### src/rtl/uart_rx_fifo.sv
// First-word-fall-through byte FIFO behind uart_rx, with a sticky overflow flag.
// Define RXFIFO_OVF_COUNT_EN to add the saturating dropped-byte counter ovf_count.
module uart_rx_fifo #(
   parameter int DW        = 8,
   parameter int DEPTH     = 16,
   parameter int OVF_CNT_W = 8
) (
   input  logic                     clk,
   input  logic                     rst_n,
   input  logic [DW-1:0]            wr_data,
   input  logic                     wr_tick,
   output logic [DW-1:0]            rd_data,
   output logic                     rd_valid,
   input  logic                     rd_ready,
   output logic [$clog2(DEPTH):0]   level,
   output logic                     full,
   output logic                     overflow,
   input  logic                     ovf_clr
`ifdef RXFIFO_OVF_COUNT_EN
   ,
   output logic [OVF_CNT_W-1:0]     ovf_count
`endif
);

   localparam int AW = $clog2(DEPTH);
   localparam logic [AW:0] PTR_ONE = (AW+1)'(1);

   logic [DW-1:0] r_mem [DEPTH];
   logic [AW:0]   r_wr_ptr;
   logic [AW:0]   r_rd_ptr;
   logic          r_ovf;

   logic          w_full;
   logic          w_rd_fire;
   logic          w_wr_en;
   logic          w_drop;

   assign w_full    = (r_wr_ptr[AW-1:0] == r_rd_ptr[AW-1:0]) &&
                      (r_wr_ptr[AW] != r_rd_ptr[AW]);
   assign rd_valid  = (r_wr_ptr != r_rd_ptr);
   assign w_rd_fire = rd_valid & rd_ready;
   // A read in the same cycle frees the slot, so a full FIFO still accepts the byte.
   assign w_wr_en   = wr_tick & (~w_full | w_rd_fire);
   assign w_drop    = wr_tick & w_full & ~w_rd_fire;

   assign level     = r_wr_ptr - r_rd_ptr;
   assign full      = w_full;
   assign overflow  = r_ovf;
   assign rd_data   = r_mem[r_rd_ptr[AW-1:0]];

   // NOTE: storage has no reset; pointers alone define which entries are live,
   // which keeps the array mappable to plain RAM/LUT storage.
   always_ff @(posedge clk) begin
      if (w_wr_en) begin
         r_mem[r_wr_ptr[AW-1:0]] <= wr_data;
      end
   end

   // NOTE: state updates use non-blocking assignments so every register samples
   // pre-edge values, independent of statement order.
   always_ff @(posedge clk or negedge rst_n) begin
      if (!rst_n) begin
         r_wr_ptr <= '0;
         r_rd_ptr <= '0;
         r_ovf    <= 1'b0;
      end else begin
         if (w_wr_en)   r_wr_ptr <= r_wr_ptr + PTR_ONE;
         if (w_rd_fire) r_rd_ptr <= r_rd_ptr + PTR_ONE;
         if (w_drop)       r_ovf <= 1'b1;
         else if (ovf_clr) r_ovf <= 1'b0;
      end
   end

`ifdef RXFIFO_OVF_COUNT_EN
   logic [OVF_CNT_W-1:0] r_ovf_count;

   // Clear and drop together leave exactly one counted drop.
   always_ff @(posedge clk or negedge rst_n) begin
      if (!rst_n) begin
         r_ovf_count <= '0;
      end else if (ovf_clr) begin
         r_ovf_count <= w_drop ? OVF_CNT_W'(1) : '0;
      end else if (w_drop && (r_ovf_count != '1)) begin
         r_ovf_count <= r_ovf_count + OVF_CNT_W'(1);
      end
   end

   assign ovf_count = r_ovf_count;
`else
   if (OVF_CNT_W < 1) begin : g_ovf_cnt_w_unused
   end
`endif

endmodule

### config.mk
export PLATFORM = asap7
export DESIGN_NAME = uart_rx_fifo
export DESIGN_NICKNAME = d
export VERILOG_FILES = /design/src/rtl/uart_rx_fifo.sv
export SDC_FILE = /design/constraint.sdc
export NUM_CORES = 1
export LEC_CHECK = 0
export ABC_AREA = 1
export BUFFER_PORTS_ARGS = -buffer_cell BUFx3_ASAP7_75t_R
export CAP_MARGIN = 20
export CORE_AREA = 1 1 19.3 19.5
export CORNER = TC
export CTS_CLUSTER_DIAMETER = 15
export DETAILED_ROUTE_END_ITERATION = 7
export DIE_AREA = 0 0 20.3 20.5
export PLACE_DENSITY = 0.55
export SYNTH_ARGS = -nofsm -noshare
export SYNTH_HDL_FRONTEND = slang
export SYNTH_SLANG_ARGS = --single-unit
### constraint.sdc
# times in ps, capacitances in fF
create_clock -name clk -period 373 [get_ports clk]
set_input_delay 37.3 -clock clk [delete_from_list [all_inputs] [get_ports clk]]
set_output_delay 37.3 -clock clk [all_outputs]
set_load 1 [all_outputs]
; After elaboration in Yosys (flattened, before gate mapping)
; Memory sizes are Yosys's and may differ from the RTL's.
; Index checks and enable logic that the tools add are counted.
[totals]
inputBits = 13
output_inout_bits = 16
ramBits = 128
mem_count = 1
word_cells = 23
register_bits = 11
[mem_list]
columns = name, depth, width, rd, rd_ports_with_merged_regs, wr, line
row1 = r_mem, 16, 8, 1, 0, 1, 28  ; logic [DW-1:0] r_mem [DEPTH];
[classes]
bitwise = 7
eq_ne = 3
n_addsub = 3
reduce_logical = 2
n_mux = 4
[op_table]
columns = operator, n
row1 = $add 5x1->5 const B, 2
row2 = $ne 5x5->1, 1
row3 = $sub 5x5->5, 1
row4 = $and 1x1->1, 4
row5 = $eq 4x4->1, 1
row6 = $mux 1, 4
row7 = $not 1->1, 2
row8 = $reduce_bool 2->1, 1
row9 = $logic_and 1x1->1, 1
row10 = $ne 1x1->1, 1
row11 = $or 1x1->1, 1

; Logic depth before layout (Yosys ltp)
; Gate-level depths: netlist (run 1).
[depth]
depth_word = 7
depth_mapped = 10
mapped_depth_nobuf = 7

; Least setup slack after synthesis (run 1)
; No wires, ideal clock.
[synth_timing]
path_type = flip-flop to output port
from = register r_rd_ptr[0]
to = output level[4]
path_buffers = 3
t_arrival_ps = 281.4
path_slack_ps = 54.3
required_ps = 335.7
stages_incl_launch_ff = 9
cell_sequence = DFFASRHQNx1 > BUFx6f > BUFx2 > BUFx2 > NOR2x1 > FAx1 > AND3x1 > OR3x1 > XOR2x2
[synth_between]
elab_chain_len = 1
[synth_lines]
columns = element, line
row1 = from (decl), 30  ; logic [AW:0] r_rd_ptr;
row2 = from (signal assigned), 68  ; if (w_rd_fire) r_rd_ptr <= r_rd_ptr + PTR_ONE;
row3 = $sub 5x5->5, 46  ; assign level = r_wr_ptr - r_rd_ptr;
row4 = to (decl), 15  ; output logic [$clog2(DEPTH):0] level,
; Every way passes these cells.

; Worst setup path after layout (run 1)
[layout_timing]
from = register r_rd_ptr[0]
to = output rd_data[4]
[layout_between]
elab_chain_len = 1
[layout_lines]
columns = element, line
row1 = $mem_v2 16x8, --
row2 = to (decl), 12  ; output logic [DW-1:0] rd_data,
; Every way passes these cells.

==> impl_metrics.env, run 1 <==
export IMPL_status="finished with violations"
export IMPL_violations="negative setup slack"
export IMPL_worst_ir_drop_vdd_mv=5.827
export IMPL_max_cap_violations=0
export IMPL_use_m4_pct=1.844
export IMPL_ant_nets=0
export IMPL_worstPathRequired_ps=336
export IMPL_yosysSeqAreaShare_pct=31.64
export IMPL_port_buffers=28
export IMPL_syn_to_final_growth_pct=13.11
export IMPL_routabilityCongestion=0.5626
export IMPL_slowest_delay_ps=67
export IMPL_grt_use_total_pct=9.047
export IMPL_cts_sinks=139
export IMPL_slew_viol_final=0
export IMPL_place_ws_ps=18.30
export IMPL_syn_inst=1042
export IMPL_cp_end_kind="primary output"
export IMPL_mostFrequentLayoutCells="NAND2x1 (188), INVx1 (157), OAI21x1 (149)"
export IMPL_tritoncts="done"
export IMPL_slew_headroom_pct=60.75
export IMPL_num_vias=8755
export IMPL_seq_power_share_pct=27.9
export IMPL_cp_max_fo=5
export IMPL_synth_area_leader_cell="DFFHQNx1"
export IMPL_critPathKind="reg -> out"
export IMPL_fmaxAchievable_ghz=2.580
export IMPL_synth_area_um2=131.1
export IMPL_worst_clock_skew_ps=5.977
export IMPL_wl_per_cell_um=2.417
export IMPL_grt_pass1_vias=8013
export IMPL_ios=29
export IMPL_pwr_density_cell_nw_per_um2=22030
export IMPL_crit_chain="BUFx3 -> INVx4 -> BUFx6f -> BUFx12f -> BUFx12f -> NAND2x1 -> AO21x1 -> AOI21x1 -> OAI21x1 -> NAND2x1 -> BUFx3"
export IMPL_m2_usage_pct=21.81
export IMPL_cts_root_buf="BUFx4"
export IMPL_crit_arrival_ps=350
export IMPL_yosysWarnings=1
export IMPL_setup_viol=9
export IMPL_clock_power_share_pct=17.8
export IMPL_hp_class="in -> reg"
export IMPL_synth_async_reset_ratio_pct=7.914
export IMPL_grt_pass1_wl_um=4553
export IMPL_ys_top_cells_by_area="DFFHQNx1 (28%), NAND3x1 (16%), OAI21x1 (13%), NAND2x1 (13%), INVx1 (5.3%)"
export IMPL_ys_types=29
export IMPL_fillCellCount=1708
export IMPL_grtUsagem3_pct=18.56
export IMPL_viasPerCell=7.015
export IMPL_cts_max_level=4
export IMPL_final_common_cell="NAND2x1"
export IMPL_start_util_pct=39.13
export IMPL_p_int_uw=1964
export IMPL_ff_latch_area_um2=41.49
export IMPL_nets=1114
export IMPL_clockBufferDepth=2
export IMPL_multiInputGateArea_um2=74.84
export IMPL_clk_latency_ps=87
export IMPL_clk_pin_slew_worst_paths_ps=16
export IMPL_ys_flop_type="DFFHQNx1"
export IMPL_setup_ws_ps=-14.53
export IMPL_p_sw_share_pct=39.90
export IMPL_slowest_stage="DFFASRHQNx1"
export IMPL_syn_avg_cell_area_um2=0.1258
export IMPL_grt_ovfl_total=0
export IMPL_grt_max_degree=68
export IMPL_hold_viol=0
export IMPL_final_setup_tns_ps=-114.5
export IMPL_busiest_layer="M2"
export IMPL_period_share_pct=103.9
export IMPL_antenna_cells=0
export IMPL_worstMarginPinSlew_ps=125.6
export IMPL_drive_gt1_share_pct=17.90
export IMPL_rsz0062_at_grt="true"
export IMPL_finalPower_uw=3267
export IMPL_drc=0
export IMPL_die_h_um=20.50
export IMPL_worst_setup_path_start_kind="flip-flop"
export IMPL_final_core_util_pct=44.26
export IMPL_die_w_um=20.30
export IMPL_drtIter0Drc=120
export IMPL_power_frac_comb_pct=54.3
export IMPL_p_switching_uw=1304
export IMPL_dieArea_um2=416.2
export IMPL_rows=68
export IMPL_core_area_um2=335.1
export IMPL_finalCriticalPeriod_ps=387.5
export IMPL_hpwl_um=1912
export IMPL_cts_buffers=17
export IMPL_drtPass1Iterations=6
export IMPL_wirelength_um=3017
export IMPL_stdcell_area_um2=148.3
export IMPL_p_leak_uw=0.1170
export IMPL_placed_cell_area_um2=134.9
export IMPL_synth_seq_cells=139
export IMPL_synthDominantCellAreaShare_pct=28.46
worst max-delay path: cells and delay by family (launching register included):
family / cells / cell delay [ps]
buffers and inverters: 6 / 116
AOI/OAI and AO/OA: 3 / 51
and+or+nand+nor: 2 / 27
DFF: 1 / 67
through the flow:
stage | hold WS (ps) | std cells
3_3_place_gp | 36.93 | 1177
6_report | 4.885 | 1248
5_1_grt | 1.684 | 1248
3_5_place_dp | 37.25 | 1177
4_1_cts | 1.687 | 1246
2_1_floorplan | 16.14 | 1052
synth_stat cells (all sizes together) (2+ instances only):
library cell and instances:
AND2 2, AND3 17, AO21 74, AO22 8, AOI21 27, BUF 85, DFFASRHQN 11, DFFHQN 128
FA 2, INV 161, NAND2 193, NAND3 128, NOR2 16, OA21 24, OAI21 149, XNOR2 9
XOR2 4
routing by layer:
metal,up-vias,routed length (µm),part of all wire (%)
M5,0,36,1.2
M1,3422,-,-
M3,327,1514,50
M2,4973,1287,43
M4,33,178,5.9
M6,0,0,0
M7,-,0,0
registers in the layout, indices dropped and copies added (netlist names):
name,flops
r_mem,128
r_rd_ptr,5
r_wr_ptr,5
overflow,1
path summary, 6_finish.rpt:
path,start,endpoint,depth (start not counted),slack [ps]
max,r_rd_ptr[0],rd_data[4],11,-15
min,rd_ready,overflow,4,5
max reg2reg,r_rd_ptr[0],r_mem[10][1],10,9
min reg2reg,r_mem[3][7],r_mem[3][7],3,61
max in group asynchronous,rst_n,r_rd_ptr[1],5,335
min in group asynchronous,rst_n,r_rd_ptr[4],5,10
timing repair:
| item | CTS | global route |
|---|---|---|
| gates resized for setup | 43 | 7 |
| setup buffers | 22 | 2 |
| hold endpoints to repair | 13 | 0 |
| setup endpoints to repair | 12 | 69 |
| hold buffers | 8 | 0 |
| cloned | 7 | 1 |
| pin swaps | 27 | 13 |
cells by family after synthesis:
group / Yosys count / synth area share, %
AO/OA/AOI/OAI: 283 / 23.35
XOR/XNOR: 13 / 1.612
adder cells (fa/ha/maj): 2 / 0.3113
buffers and inverters: 246 / 11.81
flip-flops: 139 / 31.64
other: 1 / 0.03336
AND/OR/NAND/NOR: 358 / 31.24
power by group through the flow:
stage	registers, µW	clock network (µW)	logic, µW
floorplan	924	0	1350
global placement	934	0	1610
detailed placement	935	0	1610
CTS	913	584	1780
global route	921	599	1870
finish	911	581	1780
final cells by class:
type                    instances  area share, %
repair buffers                113          8.847
flip-flops and latches        139          27.98
clock inverters                 6         0.5112
inverters                     161          4.846
tie cells                      11         0.3244
clock buffers                  26          4.365
multi-input cells             656          50.46
well taps                     136          2.674
(Power assumes the default switching activity.)
==> run 2: changes to the inputs <==
--- a/config.mk
+++ b/config.mk
@@ -10,6 +10,7 @@
 export CAP_MARGIN = 20
 export CORE_AREA = 1 1 19.3 19.5
 export CORNER = TC
+export CTS_BUF_LIST = BUFx8_ASAP7_75t_R
 export CTS_CLUSTER_DIAMETER = 15
 export DETAILED_ROUTE_END_ITERATION = 7
 export DIE_AREA = 0 0 20.3 20.5
==> run 2 against run 1 <==
  * The flow now finishes without violations
  * Final cell count is 0.24% higher
  * Clock skew is 0.78 ps lower
  * Clock-buffer cell count is 9 lower
  * Global-route usage is 0.27 points lower
  * Sequential power hardly changed
  * Sequential share of layout area is 0.48 points higher
  * Via count is 0.34% higher
  * Die area stayed put
  * Setup slack better by 20 ps
  * Critical endpoint is now rd_data[2]
  * Highest routed layer unchanged
==> impl_metrics.env, run 2 (synthesis results as in run 1) <==
export IMPL_cts_buffers=17
export IMPL_slew_headroom_pct=59.69
export IMPL_cts_sinks=139
export IMPL_busiest_layer="M2"
export IMPL_final_setup_tns_ps=0
export IMPL_ios=29
export IMPL_p_leak_uw=0.1120
export IMPL_worst_setup_path_start_kind="flip-flop"
export IMPL_fmaxAchievable_ghz=2.718
export IMPL_status="completed"
export IMPL_final_cells=1251
export IMPL_syn_to_final_growth_pct=11.18
export IMPL_tritoncts="done"
export IMPL_nets=1117
export IMPL_grtUsagem3_pct=17.62
export IMPL_clk_pin_slew_worst_paths_ps=19
export IMPL_hold_viol=0
export IMPL_grt_use_total_pct=8.776
export IMPL_cp_max_fo=5
export IMPL_dieArea_um2=416.2
export IMPL_pwr_density_cell_nw_per_um2=21000
export IMPL_period_share_pct=98.63
export IMPL_die_w_um=20.30
export IMPL_slowest_stage="DFFASRHQNx1"
export IMPL_setup_viol=0
export IMPL_fillCellCount=1732
export IMPL_viasPerCell=7.022
export IMPL_slowest_delay_ps=76
export IMPL_placed_cell_area_um2=134.9
export IMPL_worst_clock_skew_ps=5.199
export IMPL_rsz0062_at_grt="true"
export IMPL_hp_class="in -> async"
export IMPL_crit_chain="BUFx6f -> BUFx12f -> BUFx12f -> AO21x1 -> AO21x1 -> AOI21x1 -> OAI21x1 -> NAND2x1 -> BUFx3"
export IMPL_grt_ovfl_total=0
export IMPL_ant_nets=0
export IMPL_grt_max_degree=68
export IMPL_core_area_um2=335.1
export IMPL_worstPathRequired_ps=336
export IMPL_crit_arrival_ps=331
export IMPL_drive_gt1_share_pct=18.12
export IMPL_grt_pass1_vias=7818
export IMPL_drtPass1Iterations=6
export IMPL_drtIter0Drc=134
export IMPL_final_common_cell="NAND2x1"
export IMPL_worstMarginPinSlew_ps=129.0
export IMPL_clockBufferDepth=2
export IMPL_cp_end_kind="primary output"
export IMPL_m2_usage_pct=21.36
export IMPL_dp_cells=1177
export IMPL_cts_max_level=4
export IMPL_ff2ff_path_depth=10
export IMPL_largest_reg_flops=128
export IMPL_worst_ir_drop_vdd_mv=5.108
export IMPL_routabilityCongestion=0.5626
export IMPL_wl_per_cell_um=2.403
export IMPL_finalCriticalPeriod_ps=367.9
export IMPL_clk_latency_ps=66
export IMPL_start_util_pct=39.13
export IMPL_rows=68
export IMPL_slew_viol_final=0
export IMPL_max_cap_violations=0
export IMPL_die_h_um=20.50
export IMPL_use_m4_pct=2.221
export IMPL_stdcell_area_um2=145.8
export IMPL_hpwl_um=1912
export IMPL_cts_root_buf="BUFx8"
export IMPL_port_buffers=28
export IMPL_grt_pass1_wl_um=4430
export IMPL_final_core_util_pct=43.51
export IMPL_critPathKind="reg -> out"
export IMPL_drc=0
export IMPL_num_vias=8785
export IMPL_mostFrequentLayoutCells="NAND2x1 (191), INVx1 (158), OAI21x1 (149)"
export IMPL_antenna_cells=0
export IMPL_wirelength_um=3006
==> run 2: path summary, 6_finish.rpt <==
kind / start / endpoint / slack, ps
min reg2reg: r_mem[3][7] / r_mem[3][7] / 61
max: r_rd_ptr[0] / rd_data[2] / 5
max reg2reg: r_rd_ptr[0] / r_mem[10][1] / 7
max in group asynchronous: rst_n / r_wr_ptr[0] / 335
min: rst_n / r_rd_ptr[4] / 15
min in group clk: wr_tick / overflow / 16
==> run 2: routing by layer <==
metal	part of all wire (%)	vias to the layer above	wire, µm
M5	1.0	0	31
M3	50	306	1503
M7	0	-	0
M6	0	0	0
M1	-	3427	-
M4	5.8	34	174
M2	43	5018	1297
==> run 2: repair_timing <==
item / 4_1_cts / 5_1_grt
pin swaps: 3 / 26
endpoints found under the hold margin: 12 / 0
resized for setup: 17 / 42
setup buffers: 13 / 15
hold buffers: 5 / 0
cloned: 2 / 8
endpoints found under the setup margin: 12 / 53
==> run 2: cell type report <==
type	instances	area (µm²)	share of cell area [%]
inverters	161	7.232	4.960
flip-flops and latches	139	41.49	28.46
well taps	136	3.966	2.720
tie cells	11	0.4811	0.3300
clock inverters	15	1.443	0.9900
repair buffers	115	13.11	8.990
clock buffers	17	2.974	2.040
multi-input cells	657	75.10	51.51
==> run 2: per-stage QoR <==
stage	worst slack, ps	total power [µW]	hold slack (ps)
final	5.122	3062	15.22
after global routing	-6.105	3180	12.56
after CTS	-2.308	2967	12.87
after detailed placement	18.30	2546	37.25
after global placement	19.86	2543	36.93
after floorplan	54.28	2276	16.14
==> run 2: power by group <==
part           switching, µW  total, µW  internal, µW
clock network            192        364           172
registers               84.7        911           826
logic                   1020       1790           763
==> run 2: worst max-delay path, delay by kind of cell, from the launching register on <==
| family | cells | cell delay (ps) |
|---|---|---|
| buffers and inverters | 4 | 91 |
| DFF | 1 | 76 |
| AOI/OAI and AO/OA | 4 | 75 |
| and+or+nand+nor | 1 | 20 |
==> run 3: changes to the inputs <==
--- a/config.mk
+++ b/config.mk
@@ -8,13 +8,13 @@
 export ABC_AREA = 1
 export BUFFER_PORTS_ARGS = -buffer_cell BUFx3_ASAP7_75t_R
 export CAP_MARGIN = 20
-export CORE_AREA = 1 1 19.3 19.5
+export CORE_AREA = 1.5 1.5 19.8 20
 export CORNER = TC
 export CTS_BUF_LIST = BUFx8_ASAP7_75t_R
 export CTS_CLUSTER_DIAMETER = 15
 export DETAILED_ROUTE_END_ITERATION = 7
-export DIE_AREA = 0 0 20.3 20.5
-export PLACE_DENSITY = 0.55
+export DIE_AREA = 0 0 21.3 21.5
+export PLACE_DENSITY_LB_ADDON = 0.3
 export SYNTH_ARGS = -nofsm -noshare
 export SYNTH_HDL_FRONTEND = slang
 export SYNTH_SLANG_ARGS = --single-unit
==> run 3 against run 2 <==
  * The flow now finishes with violations (negative setup slack)
  * Die area up 10%
  * Core utilization decreased by 0.99 points
  * Sequential power is essentially flat
  * Clock skew fell by 1.1 ps
  * First-iteration DRC count down 25%
  * Critical endpoint is now rd_data[6]
==> impl_metrics.env, run 3 (synthesis results as in run 1) <==
export IMPL_reg2reg_from="r_rd_ptr[0]"
export IMPL_power_frac_comb_pct=57.2
export IMPL_seq_power_share_pct=30.5
export IMPL_critPathBufInv=3
export IMPL_nets=1097
export IMPL_m2_usage_pct=18.31
export IMPL_ff2ff_path_depth=10
export IMPL_grt_ovfl_total=0
export IMPL_final_cells=1231
export IMPL_place_ws_ps=36.91
export IMPL_dp_cells=1171
export IMPL_wl_m2_um=1222
export IMPL_worst_clock_skew_ps=4.143
export IMPL_violations="negative setup slack"
export IMPL_drc=0
export IMPL_hp_class="in -> async"
export IMPL_slowest_delay_ps=64
export IMPL_clk_latency_ps=64
export IMPL_grtUsagem3_pct=15.40
export IMPL_clock_power_share_pct=12.4
export IMPL_slew_headroom_pct=58.24
export IMPL_num_vias=8719
export IMPL_drtPass1Iterations=4
export IMPL_grt_max_degree=83
export IMPL_r2r_end="r_wr_ptr[3]"
export IMPL_start_util_pct=39.13
export IMPL_cts_sinks=139
export IMPL_crit_chain="BUFx3 -> BUFx6f -> OA21x2 -> OA21x2 -> OA21x2 -> OAI21x1 -> NAND2x1 -> BUFx3"
export IMPL_die_h_um=21.50
export IMPL_port_buffers=28
export IMPL_wl_m3_um=1489
export IMPL_use_m4_pct=1.580
export IMPL_cts_root_buf="BUFx8"
export IMPL_ant_nets=0
export IMPL_wl_m4_um=176
export IMPL_p_switching_uw=1280
export IMPL_clockBufferDepth=2
export IMPL_p_leak_uw=0.1080
export IMPL_viasPerCell=7.083
export IMPL_ios=29
export IMPL_grt_pass1_wl_um=4309
export IMPL_setup_ws_ps=-0.8287
export IMPL_hold_slack_ps=1.855
export IMPL_clk_pin_slew_worst_paths_ps=17
export IMPL_finalCriticalPeriod_ps=373.8
export IMPL_crit_top_cell="OA21x2"
export IMPL_final_setup_tns_ps=-0.8287
export IMPL_largest_reg_flops=128
export IMPL_routabilityCongestion=0.5602
export IMPL_rrSetupSlack_ps=23
export IMPL_hold_viol=0
export IMPL_hpwl_um=1871
export IMPL_rsz0062_at_grt="true"
export IMPL_slew_viol_final=0
export IMPL_drtIter0Drc=100
export IMPL_drive_gt1_share_pct=16.16
export IMPL_tritoncts="done"
export IMPL_status="finished with violations"
export IMPL_p_int_uw=1714
export IMPL_fmaxAchievable_ghz=2.675
export IMPL_wirelength_um=2927
export IMPL_cts_max_level=4
export IMPL_syn_to_final_growth_pct=8.650
export IMPL_cts_buffers=17
export IMPL_worst_ir_drop_vdd_mv=5.491
export IMPL_period_share_pct=100.2
export IMPL_critPathKind="reg -> out"
export IMPL_pwr_density_cell_nw_per_um2=21010
export IMPL_slowest_stage="DFFASRHQNx1"
export IMPL_cp_top_family="compound AO/OA/AOI/OAI gates"
export IMPL_crit_arrival_ps=337
export IMPL_antenna_cells=0
export IMPL_worstMarginPinSlew_ps=133.6
export IMPL_fillCellCount=1689
export IMPL_rows=68
export IMPL_setup_worst_path_start="r_rd_ptr[1]"
export IMPL_busiest_layer="M2"
export IMPL_core_area_um2=335.1
export IMPL_max_cap_violations=0
export IMPL_cp_max_fo=35
export IMPL_mostFrequentLayoutCells="NAND2x1 (191), INVx1 (156), OAI21x1 (149)"
export IMPL_worstPathRequired_ps=336
export IMPL_grt_pass1_vias=7633
export IMPL_p_sw_share_pct=42.74
export IMPL_die_w_um=21.30
export IMPL_finalPower_uw=2994
export IMPL_final_common_cell="NAND2x1"
export IMPL_wl_per_cell_um=2.378
export IMPL_grt_use_total_pct=7.547
export IMPL_setup_viol=1
export IMPL_dieArea_um2=458.0
export IMPL_cp_end_kind="primary output"
export IMPL_worst_setup_path_start_kind="flip-flop"
## run 3: cell types whose count changed in the layout (fill, tap and decap cells not counted), sizes merged
| cell | change |
|---|---|
| CKINVDC | -1 |
| BUF | -19 |
## run 3: how the worst max path moves through the flow
| stage | endpoint | slack, ps | cells after the start |
|---|---|---|---|
| floorplan | level[4] | 54 | 8 |
| global placement | level[4] | 41 | 7 |
| detailed placement | level[4] | 37 | 7 |
| CTS | rd_data[1] | -2 | 8 |
| global route | rd_data[6] | -10 | 8 |
| finish | rd_data[6] | -0.8 | 8 |
## run 3: through the flow
| stage | util, % | area [µm²] |
|---|---|---|
| after detailed placement | 40.12 | 134.4 |
| final | 42.52 | 142.5 |
| after CTS | 41.89 | 140.4 |
| after global placement | 40.12 | 134.4 |
| after global routing | 42.52 | 142.5 |
| after floorplan | - | 131.6 |
## run 3: power groups by stage
| stage | logic, µW | registers [µW] | clock network (µW) |
|---|---|---|---|
| floorplan | 1350 | 924 | 0 |
| global placement | 1600 | 936 | 0 |
| detailed placement | 1600 | 937 | 0 |
| CTS | 1660 | 919 | 374 |
| global route | 1800 | 923 | 388 |
| finish | 1710 | 912 | 370 |
## run 3: metal layers
| layer | up-vias | part of all wire, % |
|---|---|---|
| M1 | 3391 | - |
| M2 | 4946 | 42 |
| M3 | 351 | 51 |
| M4 | 31 | 6.0 |
| M5 | 0 | 1.3 |
| M6 | 0 | 0 |
| M7 | - | 0 |
## run 3: worst reg2reg max path: cells and delay by family, from the launching register on
family / cells / stage delay (ps)
AOI/OAI and AO/OA: 2 / 47
xor gates and xnor gates: 1 / 27
buffers and inverters: 3 / 86
DFF: 1 / 70
and+or+nand+nor: 4 / 101
## run 3: area by class of cell
class                           count  area, µm²  share of cell area [%]
Tie cell                           11     0.4811                  0.3377
Sequential cell                   139      41.49                   29.12
Inverter                          161      7.173                   5.035
Multi-Input combinational cell    657      74.45                   52.25
Clock inverter                     14      1.181                  0.8289
Tap cell                          136      3.966                   2.783
Timing Repair Buffer               95      10.59                   7.429
Clock buffer                       18      3.149                   2.210
## run 3: timing repair
item                                   in CTS  in global routing
cloned                                      2                  7
endpoints found under the hold margin      12                  0
setup endpoints to repair                  11                 77
resized for setup                          13                 13
setup buffers                               7                  9
pin swaps                                   4                 19
hold buffers                                4                  0
